[src/rtl/teclado_clave_pkg.sv]
// Shared definitions for the parking keypad entry: FSM states, key codes, PIN width.
package teclado_clave_pkg;

  typedef enum logic [1:0] {
    IDLE    = 2'd0,
    COLLECT = 2'd1,
    PRESENT = 2'd2,
    LOCKED  = 2'd3
  } state_t;

  localparam logic [3:0] KEY_CLEAR = 4'hA;
  localparam logic [3:0] KEY_ENTER = 4'hB;
  localparam int unsigned PIN_W = 16;

  function automatic logic is_digit(input logic [3:0] k);
    return (k <= 4'd9);
  endfunction

endpackage

[src/rtl/teclado_clave_timeout.sv]
// Inactivity counter: counts enabled cycles since the last clear and
// saturates at TIMEOUT_CYCLES-1, flagging expiry there.
module teclado_timeout #(
  parameter int unsigned TIMEOUT_CYCLES = 1000
) (
  input  logic clk,
  input  logic rst,
  input  logic clear,
  input  logic enable,
  output logic expired
);

  localparam int unsigned CW = (TIMEOUT_CYCLES > 1) ? $clog2(TIMEOUT_CYCLES) : 1;
  localparam logic [CW-1:0] LAST = CW'(TIMEOUT_CYCLES - 1);

  logic [CW-1:0] cnt;

  always_ff @(posedge clk or negedge rst) begin
    if (!rst) begin
      cnt <= '0;
    end else if (clear) begin
      cnt <= '0;
    end else if (enable && (cnt != LAST)) begin
      cnt <= cnt + 1'b1;
    end
  end

  assign expired = (cnt == LAST);

endmodule

[src/rtl/teclado_clave.sv]
// Four-digit keypad PIN entry with CLEAR/ENTER handling, inactivity timeout,
// vehicle-presence gating and alarm lockout.
module teclado_clave
  import teclado_clave_pkg::*;
#(
  parameter int unsigned TIMEOUT_CYCLES = 1000
) (
  input  logic             clk,
  input  logic             rst,
  input  logic             key_valid,
  input  logic [3:0]       key_code,
  input  logic             sensor_vehicule,
  input  logic             alarm_blocked,
  output logic [PIN_W-1:0] password_input,
  output logic             password_valid,
  output logic             entry_error,
  output logic [2:0]       digit_count
);

  state_t           state;
  logic [PIN_W-1:0] pin_buf;
  logic             key_digit;
  logic             key_accept;
  logic             to_clear;
  logic             to_enable;
  logic             to_expired;

  assign key_digit  = key_valid && is_digit(key_code);
  assign key_accept = (key_digit && (digit_count < 3'd4)) ||
                      (key_valid && ((key_code == KEY_CLEAR) || (key_code == KEY_ENTER)));

  assign to_enable = (state == COLLECT);
  assign to_clear  = (state != COLLECT) || key_accept;

  teclado_timeout #(
    .TIMEOUT_CYCLES(TIMEOUT_CYCLES)
  ) u_timeout (
    .clk    (clk),
    .rst    (rst),
    .clear  (to_clear),
    .enable (to_enable),
    .expired(to_expired)
  );

  always_ff @(posedge clk or negedge rst) begin
    if (!rst) begin
      state          <= IDLE;
      pin_buf        <= '0;
      digit_count    <= '0;
      password_input <= '0;
      password_valid <= 1'b0;
      entry_error    <= 1'b0;
    end else begin
      password_valid <= 1'b0;
      entry_error    <= 1'b0;
      if (alarm_blocked) begin
        state       <= LOCKED;
        pin_buf     <= '0;
        digit_count <= '0;
      end else begin
        case (state)
          IDLE: begin
            if (key_digit && sensor_vehicule) begin
              pin_buf     <= {{(PIN_W-4){1'b0}}, key_code};
              digit_count <= 3'd1;
              state       <= COLLECT;
            end
          end
          COLLECT: begin
            if (!sensor_vehicule) begin
              pin_buf     <= '0;
              digit_count <= '0;
              state       <= IDLE;
            end else if (key_digit && (digit_count < 3'd4)) begin
              pin_buf     <= {pin_buf[PIN_W-5:0], key_code};
              digit_count <= digit_count + 3'd1;
            end else if (key_valid && (key_code == KEY_CLEAR)) begin
              pin_buf     <= '0;
              digit_count <= '0;
              state       <= IDLE;
            end else if (key_valid && (key_code == KEY_ENTER)) begin
              if (digit_count == 3'd4) begin
                password_input <= pin_buf;
                password_valid <= 1'b1;
                state          <= PRESENT;
              end else begin
                entry_error <= 1'b1;
                pin_buf     <= '0;
                digit_count <= '0;
                state       <= IDLE;
              end
            end else if (to_expired) begin
              // Ignored keys fall through here so they cannot stave off the timeout.
              entry_error <= 1'b1;
              pin_buf     <= '0;
              digit_count <= '0;
              state       <= IDLE;
            end
          end
          PRESENT: begin
            if (!sensor_vehicule) begin
              pin_buf     <= '0;
              digit_count <= '0;
              state       <= IDLE;
            end else if (key_digit) begin
              pin_buf     <= {{(PIN_W-4){1'b0}}, key_code};
              digit_count <= 3'd1;
              state       <= COLLECT;
            end
          end
          LOCKED: begin
            state <= IDLE;
          end
          default: begin
            state <= IDLE;
          end
        endcase
      end
    end
  end

endmodule

[config.mk]
export PLATFORM = ihp-sg13g2
export DESIGN_NAME = teclado_clave
export DESIGN_NICKNAME = d
export VERILOG_FILES = /design/src/rtl/teclado_clave_pkg.sv /design/src/rtl/teclado_clave_timeout.sv /design/src/rtl/teclado_clave.sv
export SDC_FILE = /design/constraint.sdc
export NUM_CORES = 1
export LEC_CHECK = 0
export BUFFER_PORTS_ARGS = -buffer_cell sg13g2_buf_2
export CORE_MARGIN = 20
export CORE_UTILIZATION = 50
export CTS_CLUSTER_DIAMETER = 150
export DETAILED_ROUTE_END_ITERATION = 16
export GPL_TIMING_DRIVEN = 0
export PLACE_DENSITY = 0.72
export SLEW_MARGIN = 20
export SYNTH_ARGS = -nofsm -noshare
export SYNTH_HDL_FRONTEND = slang
export SYNTH_HIERARCHICAL = 1
export SYNTH_SLANG_ARGS = --single-unit
[constraint.sdc]
create_clock -name clk -period 1.9 [get_ports clk]
set_input_delay 0.19 -clock clk [delete_from_list [all_inputs] [get_ports clk]]
set_output_delay 0.19 -clock clk [all_outputs]
set_load 0.02 [all_outputs]
[ihp-sg13g2_excerpts/config.mk]
# Excerpt of ihp-sg13g2/config.mk
# A value set with ?= is a default, which the design's own settings replace.
export DONT_USE_CELLS += \
sg13g2_lgcp_1 \
sg13g2_sighold \
sg13g2_slgcp_1 \
sg13g2_dfrbp_2
export IO_PLACER_V ?= Metal2
export IO_PLACER_H ?= Metal3
export MIN_ROUTING_LAYER    ?= Metal2
export MAX_ROUTING_LAYER    ?= Metal5
[ihp-sg13g2_excerpts/tech.lef]
# Excerpt of ihp-sg13g2/lef/sg13g2_tech.lef
LAYER Metal2
  TYPE ROUTING ;
  DIRECTION VERTICAL ;
  PITCH 0.48 ;
  WIDTH 0.20 ;
END Metal2
LAYER Metal3
  TYPE ROUTING ;
  DIRECTION HORIZONTAL ;
  PITCH 0.42 ;
  WIDTH 0.20 ;
END Metal3
LAYER Metal4
  TYPE ROUTING ;
  DIRECTION VERTICAL ;
  PITCH 0.48 ;
  WIDTH 0.20 ;
END Metal4
LAYER Metal5
  TYPE ROUTING ;
  DIRECTION HORIZONTAL ;
  PITCH 0.42 ;
  WIDTH 0.20 ;
END Metal5
# Excerpt of ihp-sg13g2/lef/sg13g2_stdcell.lef
SITE CoreSite
  CLASS CORE ;
  SIZE 0.48 BY 3.78 ;
END CoreSite
[ihp-sg13g2_excerpts/setRC.tcl]
# Excerpt of ihp-sg13g2/setRC.tcl
# kohm/um and pF/um, for estimates until the routed wires are extracted.
set_layer_rc -layer Metal2 -resistance 2.53519E-03 -capacitance 1.69121E-04
set_layer_rc -layer Metal3 -resistance 1.54329E-03 -capacitance 1.82832E-04
set_layer_rc -layer Metal4 -resistance 6.31424E-04 -capacitance 1.66454E-04
set_layer_rc -layer Metal5 -resistance 6.84051E-04 -capacitance 8.57431E-05
set_wire_rc -signal -resistance 2.07259E-03 -capacitance 1.73072E-04
set_wire_rc -clock -resistance 2.48603E-03 -capacitance 1.44812E-04
[ihp-sg13g2_excerpts/cells.lib]
/* Parts of the Liberty data used for synthesis and timing (excerpt, values as in the source). It
   holds, for a selection of cell families, the type with the most instances after synthesis of the
   first run. Some cells of the worst setup path after synthesis of the first run are included. Some
   of that path's arcs have their delay table, with only the index points near the path's slews and
   loads. Of an arc's conditions, only those that set its delay on the path are kept. Everything
   else is left out. */
/* ihp-sg13g2/lib/sg13g2_stdcell_typ_1p20V_25C.lib */
library (sg13g2_stdcell_typ_1p20V_25C) {
  delay_model : table_lookup;
  capacitive_load_unit (1,pf);
  leakage_power_unit : "1pW";
  time_unit : "1ns";
  voltage_unit : "1V";
  nom_temperature : 25;
  nom_voltage : 1.2;
  operating_conditions (sg13g2_stdcell_typ_1p20V_25C) {
    process : 1;
    temperature : 25;
    voltage : 1.2;
  }
  lu_table_template (TIMING_DELAY_7x7ds1) {
    variable_1 : input_net_transition;
    variable_2 : total_output_net_capacitance;
  }
  cell (sg13g2_a21oi_2) {
    area : 14.5152;
    pin (Y) {
      direction : "output";
      function : "!((A1*A2)+B1)";
      max_capacitance : 0.6;
      timing () {
        related_pin : "A2";
        timing_sense : negative_unate;
        timing_type : combinational;
        cell_rise (TIMING_DELAY_7x7ds1) {
          index_1 ("0.0186, 0.0966");
          index_2 ("0.001, 0.0468");
          values ( \
            "0.0509954, 0.185723", \
            "0.0785486, 0.218856" \
          );
        }
      }
    }
    pin (A1) {
      direction : "input";
      capacitance : 0.00581304;
    }
    pin (A2) {
      direction : "input";
      capacitance : 0.00608028;
    }
    pin (B1) {
      direction : "input";
      capacitance : 0.00564011;
    }
  }
  cell (sg13g2_dfrbpq_1) {
    area : 48.9888;
    cell_leakage_power : 510.516;
    pin (Q) {
      direction : "output";
      function : "IQ";
      max_capacitance : 0.3;
      timing () {
        related_pin : "CLK";
        timing_sense : non_unate;
        timing_type : rising_edge;
        cell_rise (TIMING_DELAY_7x7ds1) {
          index_1 ("0.0186, 0.0966, 0.174");
          index_2 ("0.001, 0.0234, 0.039");
          values ( \
            "0.156312, 0.221556, 0.264872", \
            "0.193883, 0.259702, 0.303134", \
            "0.219552, 0.28525, 0.328671" \
          );
        }
      }
    }
    pin (CLK) {
      direction : "input";
      capacitance : 0.00276968;
    }
    pin (D) {
      direction : "input";
      capacitance : 0.00141962;
    }
    pin (RESET_B) {
      direction : "input";
      capacitance : 0.00508666;
    }
    ff (IQ,IQN) {
      clear : "RESET_B'";
      clocked_on : "CLK";
      next_state : "D";
    }
  }
  cell (sg13g2_inv_1) {
    area : 5.4432;
    cell_leakage_power : 63.0032;
    pin (Y) {
      direction : "output";
      function : "!(A)";
      max_capacitance : 0.3;
      timing () {
        related_pin : "A";
        timing_sense : negative_unate;
        timing_type : combinational;
        cell_fall (TIMING_DELAY_7x7ds1) {
          index_1 ("0.174, 0.3294");
          index_2 ("0.001, 0.0234");
          values ( \
            "0.0504068, 0.151895", \
            "0.0639681, 0.20284" \
          );
        }
      }
    }
    pin (A) {
      direction : "input";
      capacitance : 0.00286745;
    }
  }
  cell (sg13g2_mux2_1) {
    area : 18.144;
    cell_leakage_power : 246.339;
    pin (X) {
      direction : "output";
      function : "(!S*A0)+(S*A1)";
      max_capacitance : 0.3;
    }
    pin (A0) {
      direction : "input";
      capacitance : 0.00278055;
    }
    pin (A1) {
      direction : "input";
      capacitance : 0.00288461;
    }
    pin (S) {
      direction : "input";
      capacitance : 0.00505031;
    }
  }
  cell (sg13g2_mux2_2) {
    area : 19.9584;
    pin (X) {
      direction : "output";
      function : "(!S*A0)+(S*A1)";
      max_capacitance : 0.6;
      timing () {
        related_pin : "S";
        timing_sense : negative_unate;
        timing_type : combinational;
        when : "(A0 * !A1)";
        cell_fall (TIMING_DELAY_7x7ds1) {
          index_1 ("0.0966, 0.174, 0.3294");
          index_2 ("0.001, 0.0468");
          values ( \
            "0.193317, 0.272163", \
            "0.214624, 0.293276", \
            "0.245266, 0.323874" \
          );
        }
      }
    }
    pin (A0) {
      direction : "input";
      capacitance : 0.00277208;
    }
    pin (A1) {
      direction : "input";
      capacitance : 0.00287527;
    }
    pin (S) {
      direction : "input";
      capacitance : 0.00504218;
    }
  }
  cell (sg13g2_nand2_1) {
    area : 7.2576;
    cell_leakage_power : 81.2456;
    pin (Y) {
      direction : "output";
      function : "!(A*B)";
      max_capacitance : 0.3;
    }
    pin (A) {
      direction : "input";
      capacitance : 0.00288593;
    }
    pin (B) {
      direction : "input";
      capacitance : 0.00297812;
    }
  }
  cell (sg13g2_nand4_1) {
    area : 10.8864;
    pin (Y) {
      direction : "output";
      function : "!(A*B*C*D)";
      max_capacitance : 0.3;
      timing () {
        related_pin : "A";
        timing_sense : negative_unate;
        timing_type : combinational;
        cell_fall (TIMING_DELAY_7x7ds1) {
          index_1 ("0.0186, 0.0966");
          index_2 ("0.001, 0.0234, 0.039");
          values ( \
            "0.0571422, 0.23621, 0.358715", \
            "0.0832838, 0.269501, 0.392465" \
          );
        }
      }
    }
    pin (A) {
      direction : "input";
      capacitance : 0.00287103;
    }
    pin (B) {
      direction : "input";
      capacitance : 0.00301034;
    }
    pin (C) {
      direction : "input";
      capacitance : 0.00302907;
    }
    pin (D) {
      direction : "input";
      capacitance : 0.00299934;
    }
  }
  cell (sg13g2_nor4_2) {
    area : 21.7728;
    pin (Y) {
      direction : "output";
      function : "!(A+B+C+D)";
      max_capacitance : 0.6;
      timing () {
        related_pin : "B";
        timing_sense : negative_unate;
        timing_type : combinational;
        cell_rise (TIMING_DELAY_7x7ds1) {
          index_1 ("0.174, 0.3294");
          index_2 ("0.001, 0.0468, 0.078");
          values ( \
            "0.148284, 0.429142, 0.614416", \
            "0.171035, 0.469407, 0.655678" \
          );
        }
      }
    }
    pin (A) {
      direction : "input";
      capacitance : 0.00575888;
    }
    pin (B) {
      direction : "input";
      capacitance : 0.00571716;
    }
    pin (C) {
      direction : "input";
      capacitance : 0.00567206;
    }
    pin (D) {
      direction : "input";
      capacitance : 0.00553397;
    }
  }
  cell (sg13g2_o21ai_1) {
    area : 9.072;
    cell_leakage_power : 126.64;
    pin (Y) {
      direction : "output";
      function : "!((A1+A2)*B1)";
      max_capacitance : 0.3;
    }
    pin (A1) {
      direction : "input";
      capacitance : 0.00337155;
    }
    pin (A2) {
      direction : "input";
      capacitance : 0.0033406;
    }
    pin (B1) {
      direction : "input";
      capacitance : 0.00320963;
    }
  }
}
Use of the excerpt's cells after synthesis of the first run
{"lib_cell": "dfrbpq_1", "count": 49, "total_area_um2": 2400.5}
{"lib_cell": "nand2_1", "count": 20, "total_area_um2": 145.2}
{"lib_cell": "o21ai_1", "count": 19, "total_area_um2": 172.4}
{"lib_cell": "inv_1", "count": 19, "total_area_um2": 103.4}
{"lib_cell": "mux2_1", "count": 18, "total_area_um2": 326.6}
{"lib_cell": "mux2_2", "count": 4, "total_area_um2": 79.8}
{"lib_cell": "nand4_1", "count": 3, "total_area_um2": 32.7}
{"lib_cell": "nor4_2", "count": 2, "total_area_um2": 43.5}
{"lib_cell": "a21oi_2", "count": 2, "total_area_um2": 29.0}
{"lib_cell": "other types (21)", "count": 77, "total_area_um2": 814.7}
{"lib_cell": "total", "count": 213, "total_area_um2": 4147.7}

Worst setup path after synthesis of the first run, arc by arc
Ideal clock, no wire load.
{"block": "synth_launch", "kind": "register to register", "launch_clock_arrival_ns": 0.0000}
{"lib_cell": "dfrbpq_1", "arc": "CLK->Q", "edges": "rise->rise", "input_slew_ns": 0.0000, "fanout": 6, "load_cap_pF": 0.0176, "arc_delay_ns": 0.1956}
{"lib_cell": "nand4_1", "arc": "A->Y", "edges": "rise->fall", "input_slew_ns": 0.0809, "fanout": 5, "load_cap_pF": 0.0179, "arc_delay_ns": 0.2178}
{"lib_cell": "nor4_2", "arc": "B->Y", "edges": "fall->rise", "input_slew_ns": 0.2297, "fanout": 5, "load_cap_pF": 0.0185, "arc_delay_ns": 0.2663}
{"lib_cell": "inv_1", "arc": "A->Y", "edges": "rise->fall", "input_slew_ns": 0.2254, "fanout": 1, "load_cap_pF": 0.0027, "arc_delay_ns": 0.0637}
{"lib_cell": "mux2_1", "arc": "A0->X", "edges": "fall->fall", "input_slew_ns": 0.0477, "fanout": 1, "load_cap_pF": 0.0060, "arc_delay_ns": 0.1256}
{"lib_cell": "a21oi_2", "arc": "A2->Y", "edges": "fall->rise", "input_slew_ns": 0.0440, "fanout": 9, "load_cap_pF": 0.0432, "arc_delay_ns": 0.1857}
{"lib_cell": "mux2_2", "arc": "S->X", "edges": "rise->fall", "input_slew_ns": 0.2031, "fanout": 1, "load_cap_pF": 0.0014, "arc_delay_ns": 0.2211}
{"block": "synth_path_end", "arrival_ns": 1.2759, "t_required_ns": 1.7770, "path_slack_ns": 0.5012}

==> results of run 1 <==
==> report_power, final <==
| group | internal, mW | switching (mW) |
|---|---|---|
| Combinational | 0.0516 | 0.0689 |
| Clock | 0.186 | 0.229 |
| Sequential | 1.42 | 0.0162 |
| Total | 1.66 | 0.314 |
==> final cells by class <==
| class | count | share of cell area, % |
|---|---|---|
| plain buffers | 6 | 2.01 |
| clock buffers | 9 | 2.79 |
| clock inverters | 7 | 0.813 |
| inverters | 19 | 2.21 |
| multi-input cells | 139 | 33.0 |
| flip-flops and latches | 49 | 51.2 |
| repair buffers | 44 | 7.93 |
==> layer usage <==
layer	GRT usage [%]	wire length [um]
Metal4	0	90
Metal3	9.11	3060
Metal5	0	0
Metal2	13.3	3360
==> cells in the final DEF, fill, tap and decap left out <==
cell type  synthesis  final
and2_1             6      6
nand2b_1           3      3
inv_1             19     26
xor2_1             1      1
nand2_2            2      2
a21oi_2            2      2
xnor2_1            6      6
a221oi_1           1      1
nor3_2             1      1
nor2_1            11     11
buf_4              0      9
mux2_1            18     18
nand3b_1           1      1
nor2b_2            3      3
nand3_1            8      8
nand2_1           20     20
nor2b_1            5      5
buf_8              3      3
mux2_2             4      4
a21oi_1            9      9
buf_1              2     17
dfrbpq_1          49     49
nand4_1            3      3
nor4_2             2      2
and4_1             2      2
o21ai_1           19     19
nor3_1             7      7
and3_1             3      3
nor2_2             1      1
or3_1              1      1
buf_2              1     30
==> cells by family after synthesis <==
family | share of synthesized area [%]
and+or+nand+nor | 17.9
DFF | 57.9
AOI/OAI and AO/OA | 7.17
buffers and inverters | 4.77
muxes | 9.80
xor gates and xnor gates | 2.45
==> tightest hold or removal path: stages <==
cell and delay (ns):
buf_2 0.08, nand4_1 0.05, nor2b_1 0.03
==> metrics by stage <==
stage	utilization, %	instance area [um^2]	power, mW	std cells	setup WS (ns)
floorplan	-	4150	1.52	213	0.501
global placement	55.9	4410	1.57	242	0.275
detailed placement	57.2	4510	1.58	256	-0.00105
CTS	59.4	4680	1.98	272	0.0280
global route	59.4	4690	2.03	273	0.0343
finish	59.4	4690	1.97	273	0.161
==> cell usage after synthesis (2+ instances only) <==
master	count	area, um^2
xnor2_1	6	87.1
nand2b_1	3	27.2
nand4_1	3	32.7
a21oi_2	2	29.0
nor2_1	11	79.8
nand2_2	2	21.8
mux2_1	18	327
nor4_2	2	43.5
and4_1	2	29.0
nor3_1	7	63.5
a21oi_1	9	81.6
nor2b_2	3	38.1
buf_1	2	14.5
o21ai_1	19	172
mux2_2	4	79.8
nor2b_1	5	45.4
nand2_1	20	145
nand3_1	8	72.6
and3_1	3	38.1
buf_8	3	70.8
inv_1	19	103
dfrbpq_1	49	2400
and2_1	6	54.4
==> flip-flops by register name, indices dropped and copies added, names as in the netlist <==
register        count
state               2
u_timeout/cnt      10
pin_buf            16
password_input     16
entry_error         1
digit_count         3
password_valid      1
==> final timing paths <==
path | end | slack [ns] | startpoint
max | pin_buf[15]$_DFFE_PN0P_ | 0.16 | u_timeout/cnt[1]$_DFFE_PN0P_
min | password_valid$_DFF_PN0_ | 0.14 | key_code[0]
max reg2reg | pin_buf[15]$_DFFE_PN0P_ | 0.16 | u_timeout/cnt[1]$_DFFE_PN0P_
min reg2reg | pin_buf[4]$_DFFE_PN0P_ | 0.30 | pin_buf[0]$_DFFE_PN0P_
max in group asynchronous | state[1]$_DFFE_PN0P_ | 1.28 | rst
min in group asynchronous | password_input[15]$_DFFE_PN0P_ | 0.29 | rst
==> timing repair <==
| item | in CTS | in global routing |
|---|---|---|
| pin swaps | 1 | 1 |
| setup buffers | 0 | 1 |
| endpoints found under the setup margin | 2 | 8 |
==> reports/qor.csv, run 1 <==
metric,value,unit
status,"complete, no violations",
ant_nets,0,
hold_violations,0,
start_kind,flop,
cts.sinks,49,
hold_ws,0.142,ns
synth_nets,222,
post-route-period-util,91.5,%
num_vias,1611,
syn2layout_area_growth,13.0,%
drive_gt1_share,20.9,%
grt_pass1_wl,10600,um
clkLatencyLatePin,0.23,ns
gp_congestion,0.487,
p_leak,220,nW
fmax,575,MHz
reg2reg_depth,9,
setup_violations,0,
synth_cell_types,30,
max-cap-violations,0,
detail_route.wl_per_cell,23.8,um
drc,0,
regArea,2400,um^2
die_h,131,um
hpwlAfterDp,4860,um
fillCellCount,426,
fp.coreArea,7890,um^2
tritoncts,done,
multi_input_area,1550,um^2
vias_per_cell,5.90,
antenna_found_initial,0,
synthFlopType,dfrbpq_1,
grt_pass1_vias,1734,
crit_slowest_cell,nand4_1,
clk_path_buf_depth,2,
start_util,52.6,%
dieArea,17200,um^2
io-pin-count,30,
avgSynthCellArea,19.5,um^2
min_delay_path_depth,3,
htree_levels,3,
max_stage_delay,0.28,ns
syn_inst,213,
grt_max_degree,9,
critPathKind,reg -> reg,
min_period,1.74,ns
path_buf_inv,4,
numPortBuffers,29,
mappedNetlistArea,4150,um^2
synth-seq-cells,49,
drv_fanout,0,
hold_buffers,0,
tightestPinTransition,0.325,ns
n_tap_cell,0,
cts-resized-gates,0,
slew_viol_final,0,
numCtsBuffers,9,
crit_chain,"nand4_1, nor4_2, inv_1, mux2_1, a21oi_2, buf_1, buf_8, buf_1, o21ai_1",
num_rows,23,
crit_required,2.01,ns
skew,0.00731,ns
tns,0,ns
cpLargestDelayFamily,buffers and inverters,
first_pass_iters,4,
worstSetupPathDepth,9,
root_buffer,buf_4,
diodes,0,
hold_class,in -> reg,
rsz0062_at_grt,false,
path_max_fanout,8,
grt_overflow,0,
fin_nets,277,
yosysWarnings,4,
finalWirelength,6510,um
clkSlewWorstSetupHoldPaths,0.05,ns
crit_path_end_kind,flop,
power.density,420,nW/um^2
grtUsageTotal,5.47,%
drtIter0Drc,64,
die_width,131,um
ir_drop,4.01,mV
slew_headroom,87.0,%
arrival,1.85,ns
synth.yosys.seq_area_share,57.9,%
cpMostUsedCell,buf_1,
Note: power is estimated with default switching activity, not from simulation.
==> run 2: changes to the inputs <==
--- a/config.mk
+++ b/config.mk
@@ -5,10 +5,12 @@
 export SDC_FILE = /design/constraint.sdc
 export NUM_CORES = 1
 export LEC_CHECK = 0
+export ABC_AREA = 1
 export BUFFER_PORTS_ARGS = -buffer_cell sg13g2_buf_2
 export CORE_MARGIN = 20
 export CORE_UTILIZATION = 50
 export CTS_CLUSTER_DIAMETER = 150
+export CTS_CLUSTER_SIZE = 8
 export DETAILED_ROUTE_END_ITERATION = 16
 export GPL_TIMING_DRIVEN = 0
 export PLACE_DENSITY = 0.72
==> run 2 against run 1 <==
  * Power increased by 1.4%
  * Sequential cell count stayed put
  * Clock skew is 0.0015 ns higher
  * Combinational power rose by 22%
  * Via count rose by 17%
  * Die area up 3.7%
  * Clock power barely moved
  * Synthesized cell count grew 31%
  * Critical path depth is 3 higher
  * Utilization decreased by 1.4 points
  * Register-to-register slack improved by 0.097 ns
  * Sequential power about the same
  * Critical path type unchanged
==> reports/qor.csv, run 2 <==
metric,value,unit,change
cts-resized-gates,0,,unchanged
die_width,133,um,+1.8%
drtIter0Drc,121,,+89%
power_frac_clock,20.8,%,-0.3 points
mappedNetlistArea,4370,um^2,+5.4%
n_tap_cell,0,,unchanged
drv_fanout,0,,unchanged
power_frac_seq,71.9,%,-0.9 points
syn_inst,279,,+31%
arrival,1.76,ns,-0.09 ns
path_max_fanout,8,,unchanged
grt_pass1_vias,1915,,+10%
numCtsBuffers,9,,unchanged
skew,0.00877,ns,+0.00146 ns
yosysMostFrequentCell,nand2_1,,
antenna_found_initial,0,,unchanged
combPwrFrac,7.3,%,+1.2 points
setup_violations,0,,unchanged
wl_metal2,3790,um,+13%
synth-seq-cells,49,,unchanged
synth_nets,288,,+30%
dp_cells,322,,+26%
synthTopCellsByArea,"dfrbpq_1 55%, nand2_1 10%, nand2_2 7.0%, inv_1 3.9%, o21ai_1 3.7%",,
cts_setup_buffers,0,,unchanged
synthTopCellsByCount,"63 x nand2_1, 49 x dfrbpq_1, 31 x inv_1",,
yosysWarnings,4,,unchanged
p_leak,242,nW,+9.8%
clkLatencyLatePin,0.24,ns,about the same
grt_overflow,0,,unchanged
hold_ws,0.128,ns,-0.0140 ns
max-cap-violations,0,,unchanged
slew_headroom,88.5,%,+1.4 points
grtUsageTotal,5.82,%,+0.35 points
switching_power,343,uW,+9.0%
vias_per_cell,5.56,,-5.8%
drc,0,,unchanged
grt_max_degree,9,,unchanged
crit_path_end_kind,flop,,
power.density,407,nW/um^2,-3.0%
detail_route.wl_per_cell,20.7,um,-13%
clk_path_buf_depth,2,,unchanged
p_int,1.66,mW,about the same
synth.yosys.seq_area_share,54.9,%,-3.0 points
tritoncts,done,,
fin_nets,342,,+23%
hold_violations,0,,unchanged
start_util,51.7,%,-0.85 points
min_period,1.64,ns,-0.0970 ns
synthFlopType,dfrbpq_1,,
root_buffer,buf_4,,
fmax,609,MHz,+5.9%
yosys.area.top_type_share,54.9,%,-3.0 points
ir_drop,4.44,mV,+11%
final_cell_mix,"63 x nand2_1, 49 x dfrbpq_1, 38 x inv_1",,
wl_metal3,3190,um,+4.2%
swShare,17.1,%,+1.2 points
num_rows,24,,+4.3%
avgSynthCellArea,15.7,um^2,-20%
ant_nets,0,,unchanged
yosys.area.top_type,dfrbpq_1,,
slew_viol_final,0,,unchanged
htree_levels,3,,unchanged
final_cells,338,,+24%
tightestPinTransition,0.289,ns,-0.0362 ns
critPathKind,reg -> reg,,
fin_ws,0.258,ns,+0.0970 ns
pre_cts_slack,0.245,ns,+0.246 ns
fp.coreArea,8450,um^2,+7.1%
num_vias,1878,,+17%
drive_gt1_share,26.3,%,+5.5 points
reg_top3,"password_input x16, pin_buf x16, u_timeout/cnt x10",,
clkSlewWorstSetupHoldPaths,0.05,ns,about the same
io-pin-count,30,,unchanged
gp_congestion,0.483,,-0.80%
start_kind,flop,,
rsz0062_at_grt,false,,
tns,0,ns,unchanged
diodes,0,,unchanged
status,"complete, no violations",,
numPortBuffers,29,,unchanged
finalWirelength,7000,um,+7.4%
hold_buffers,0,,unchanged
fillCellCount,476,,+12%
hold_class,in -> async,,
post-route-period-util,86.4,%,-5.1 points
crit_required,2.02,ns,about the same
cts.sinks,49,,unchanged
wl_metal4,17,um,-81%
first_pass_iters,4,,unchanged
finalPower,2.00,mW,+1.4%
die_h,133,um,+1.8%
dieArea,17800,um^2,+3.7%
synth_cell_types,26,,-13%
hpwlAfterDp,5360,um,+10%
grt_pass1_wl,11500,um,+8.5%
final_common_cell,nand2_1,,
syn2layout_area_growth,12.2,%,
==> run 2: stage by stage <==
stage	cell area, um^2	util [%]
after floorplan	4370	-
after global placement	4630	54.9
after detailed placement	4740	56.1
after CTS	4900	58.1
after global routing	4900	58.1
final	4900	58.1
==> run 2: worst paths after layout <==
check,from,end,slack [ns],depth (start not counted)
worst max-delay path,u_timeout/cnt[7]$_DFFE_PN0P_,pin_buf[15]$_DFFE_PN0P_,0.26,12
min in group clk,alarm_blocked,state[1]$_DFFE_PN0P_,0.16,3
worst min register to register,password_input[8]$_DFFE_PN0P_,password_input[8]$_DFFE_PN0P_,0.29,2
worst max register to register,u_timeout/cnt[7]$_DFFE_PN0P_,pin_buf[15]$_DFFE_PN0P_,0.26,12
worst min-delay path,rst,state[1]$_DFFE_PN0P_,0.13,1
max in group asynchronous,rst,pin_buf[3]$_DFFE_PN0P_,1.20,3
==> run 2: kinds of logic after synthesis <==
| group | synth area share (%) |
|---|---|
| buffers and inverters | 6.02 |
| AO/OA/AOI/OAI | 6.27 |
| AND/OR/NAND/NOR | 32.8 |
| flip-flops | 54.9 |
==> run 2: layout make-up <==
type / count / area, um^2 / share of cell area [%]
sequential: 49 / 2400 / 48.9
multi-input combinational: 189 / 1710 / 34.8
timing repair buffer: 43 / 365 / 7.44
inverter: 35 / 201 / 4.11
clock buffer: 9 / 131 / 2.66
buffer: 6 / 61.7 / 1.26
clock inverter: 7 / 38.1 / 0.777
==> run 2: per-layer routing <==
layer / vias up / GRT usage (%) / part of all wire (%)
Metal3: 4 / 9.12 / 46
Metal5: - / 0 / 0
Metal2: 842 / 14.9 / 54
Metal4: 0 / 0 / 0.24
Metal1: 1032 / - / -
==> run 2: critical path, cell delays in order, from the launching register on <==
cell	delay, ns
dfrbpq_1	0.22
nand3_1	0.12
inv_1	0.08
and3_1	0.15
nand3b_1	0.09
nor2_1	0.06
nor2_2	0.13
nand2_2	0.09
buf_1	0.17
buf_8	0.12
buf_1	0.19
nand2_2	0.07
nand2_2	0.04
==> run 2: power by group through the flow <==
stage / registers [mW] / logic, mW / clock network (mW)
after global placement: 1.46 / 0.138 / 0
after global routing: 1.44 / 0.163 / 0.474
after CTS: 1.44 / 0.148 / 0.431
after floorplan: 1.46 / 0.0896 / 0
after detailed placement: 1.46 / 0.148 / 0
final: 1.44 / 0.147 / 0.415
==> run 3: changes to the inputs <==
--- a/config.mk
+++ b/config.mk
@@ -6,7 +6,7 @@
 export NUM_CORES = 1
 export LEC_CHECK = 0
 export ABC_AREA = 1
-export BUFFER_PORTS_ARGS = -buffer_cell sg13g2_buf_2
+export BUFFER_PORTS_ARGS = -buffer_cell sg13g2_buf_1
 export CORE_MARGIN = 20
 export CORE_UTILIZATION = 50
 export CTS_CLUSTER_DIAMETER = 150
==> run 3 against run 2 <==
  * Die area did not move
  * Design area fell by 0.92%
  * Utilization fell by 0.54 points
  * Power barely moved
  * Critical endpoint is now pin_buf[11]$_DFFE_PN0P_
  * Largest power group unchanged
==> reports/qor.csv, run 3 (synthesis gave the netlist of run 2 again) <==
metric,value,unit,change
max_stage_delay,0.21,ns,about the same
arrival,1.77,ns,about the same
num_vias,1857,,-1.1%
max-cap-violations,0,,unchanged
fp.coreArea,8450,um^2,unchanged
drc,0,,unchanged
tightestPinTransition,0.295,ns,+0.00648 ns
skew,0.00532,ns,-0.00345 ns
hpwlAfterDp,5450,um,+1.7%
min_period,1.65,ns,+0.00990 ns
fin_nets,343,,+0.29%
finalPower,2.00,mW,about the same
drive_gt1_share,17.7,%,-8.6 points
post-route-period-util,86.9,%,+0.52 points
clkSlewWorstSetupHoldPaths,0.05,ns,about the same
die_h,133,um,unchanged
num_rows,24,,unchanged
wl_metal3,3110,um,-2.4%
n_tap_cell,0,,unchanged
multi_input_area,1710,um^2,unchanged
reg_top3,"password_input x16, pin_buf x16, u_timeout/cnt x10",,
dpl_cell_area,4690,um^2,-0.96%
root_buffer,buf_4,,
tns,0,ns,unchanged
setup_violations,0,,unchanged
hold_class,in -> reg,,
io-pin-count,30,,unchanged
ir_drop,3.97,mV,-11%
syn2layout_area_growth,11.2,%,
fillCellCount,471,,-1.1%
cts.sinks,49,,unchanged
hold_buffers,0,,unchanged
tritoncts,done,,
crit_path_end_kind,flop,,
status,"complete, no violations",,
vias_per_cell,5.48,,-1.4%
clkLatencyLatePin,0.23,ns,about the same
hold_violations,0,,unchanged
cpMostUsedCell,nand2_2,,
rsz0062_at_grt,false,,
path_max_fanout,8,,unchanged
final_common_cell,nand2_1,,
clk_path_buf_depth,2,,unchanged
gp_congestion,0.483,,about the same
drv_fanout,0,,unchanged
detail_route.wl_per_cell,20.5,um,-1.1%
diodes,0,,unchanged
slew_headroom,88.2,%,-0.26 points
r2r-start,u_timeout/cnt[7]$_DFFE_PN0P_,,
cts-resized-gates,0,,unchanged
grt_pass1_wl,11500,um,+0.12%
p_leak,243,nW,+0.19%
finalWirelength,6940,um,-0.77%
final_cell_mix,"63 x nand2_1, 49 x dfrbpq_1, 48 x buf_1",,
die_width,133,um,unchanged
regArea,2400,um^2,unchanged
crit_chain,"nand3_1, inv_1, and3_1, nand3b_1, nor2_1, nor2_2, nand2_2, buf_1, buf_8, buf_1, nand2_2, nand2_2",,
crit_slowest_cell,dfrbpq_1,,
start_util,51.7,%,unchanged
numCtsBuffers,9,,unchanged
power.density,412,nW/um^2,+1.0%
fin_util,57.5,%,-0.54 points
antenna_found_initial,0,,unchanged
dieArea,17800,um^2,unchanged
start_kind,flop,,
htree_levels,3,,unchanged
first_pass_iters,4,,unchanged
ant_nets,0,,unchanged
cts_setup_buffers,0,,unchanged
reg2reg_depth,12,,unchanged
hold_end,state[0]$_DFFE_PN0P_,,
numPortBuffers,29,,unchanged
min_delay_path_depth,3,,
wl_metal2,3750,um,-1.0%
drtIter0Drc,84,,-31%
grt_pass1_vias,1908,,-0.37%
design_area,4860,um^2,-0.92%
fmax,606,MHz,-0.60%
grt_overflow,0,,unchanged
crit_required,2.02,ns,about the same
slew_viol_final,0,,unchanged
grtUsageTotal,5.82,%,unchanged
critPathKind,reg -> reg,,
r2r_end,pin_buf[11]$_DFFE_PN0P_,,
reg2reg_slack,0.25,ns,about the same
hold_start,alarm_blocked,,
wl_metal4,76,um,+350%
grt_max_degree,9,,unchanged
run 3: area by class of cell:
| type | instances | share of cell area (%) |
|---|---|---|
| Inverter | 35 | 4.14 |
| Buffer | 6 | 1.27 |
| Sequential cell | 49 | 49.4 |
| Timing Repair Buffer | 44 | 6.57 |
| Multi-Input combinational cell | 189 | 35.1 |
| Clock buffer | 9 | 2.69 |
| Clock inverter | 7 | 0.784 |
run 3: how the worst max path moves through the flow:
stage / cells past startpoint / to / slack [ns] / startpoint
final: 12 / pin_buf[11]$_DFFE_PN0P_ / 0.25 / u_timeout/cnt[7]$_DFFE_PN0P_
after global placement: 1 / password_input[11]$_DFFE_PN0P_ / 0.27 / rst
after CTS: 12 / pin_buf[11]$_DFFE_PN0P_ / 0.23 / u_timeout/cnt[7]$_DFFE_PN0P_
after global routing: 12 / pin_buf[9]$_DFFE_PN0P_ / 0.10 / u_timeout/cnt[7]$_DFFE_PN0P_
after detailed placement: 14 / pin_buf[11]$_DFFE_PN0P_ / 0.18 / key_code[2]
after floorplan: 10 / digit_count[2]$_DFFE_PN0P_ / 0.74 / u_timeout/cnt[5]$_DFFE_PN0P_
run 3: power breakdown:
part           total, mW  switching (mW)  internal [mW]
logic              0.145          0.0995         0.0453
registers           1.44          0.0137           1.42
clock network      0.420           0.234          0.186
total               2.00           0.347           1.65
run 3: worst max-delay path: cells and delay by family, from the launching register on:
kind | cells | cell delay, ns
AND/OR/NAND/NOR | 8 | 0.75
flip-flops | 1 | 0.21
buffers and inverters | 4 | 0.58
run 3: through the flow:
stage	setup WS, ns	hold slack [ns]	std cells
2_1_floorplan	0.739	0.262	279
3_3_place_gp	0.275	0.275	308
3_5_place_dp	0.183	0.278	323
4_1_cts	0.235	0.179	339
5_1_grt	0.102	0.170	339
6_report	0.249	0.189	339
run 3: metal layers:
| layer | share of wire [%] | global-route usage (%) | vias up |
|---|---|---|---|
| Metal1 | - | - | 1030 |
| Metal2 | 54 | 15.3 | 811 |
| Metal3 | 45 | 8.86 | 16 |
| Metal4 | 1.1 | 0 | 0 |
| Metal5 | 0 | 0 | - |
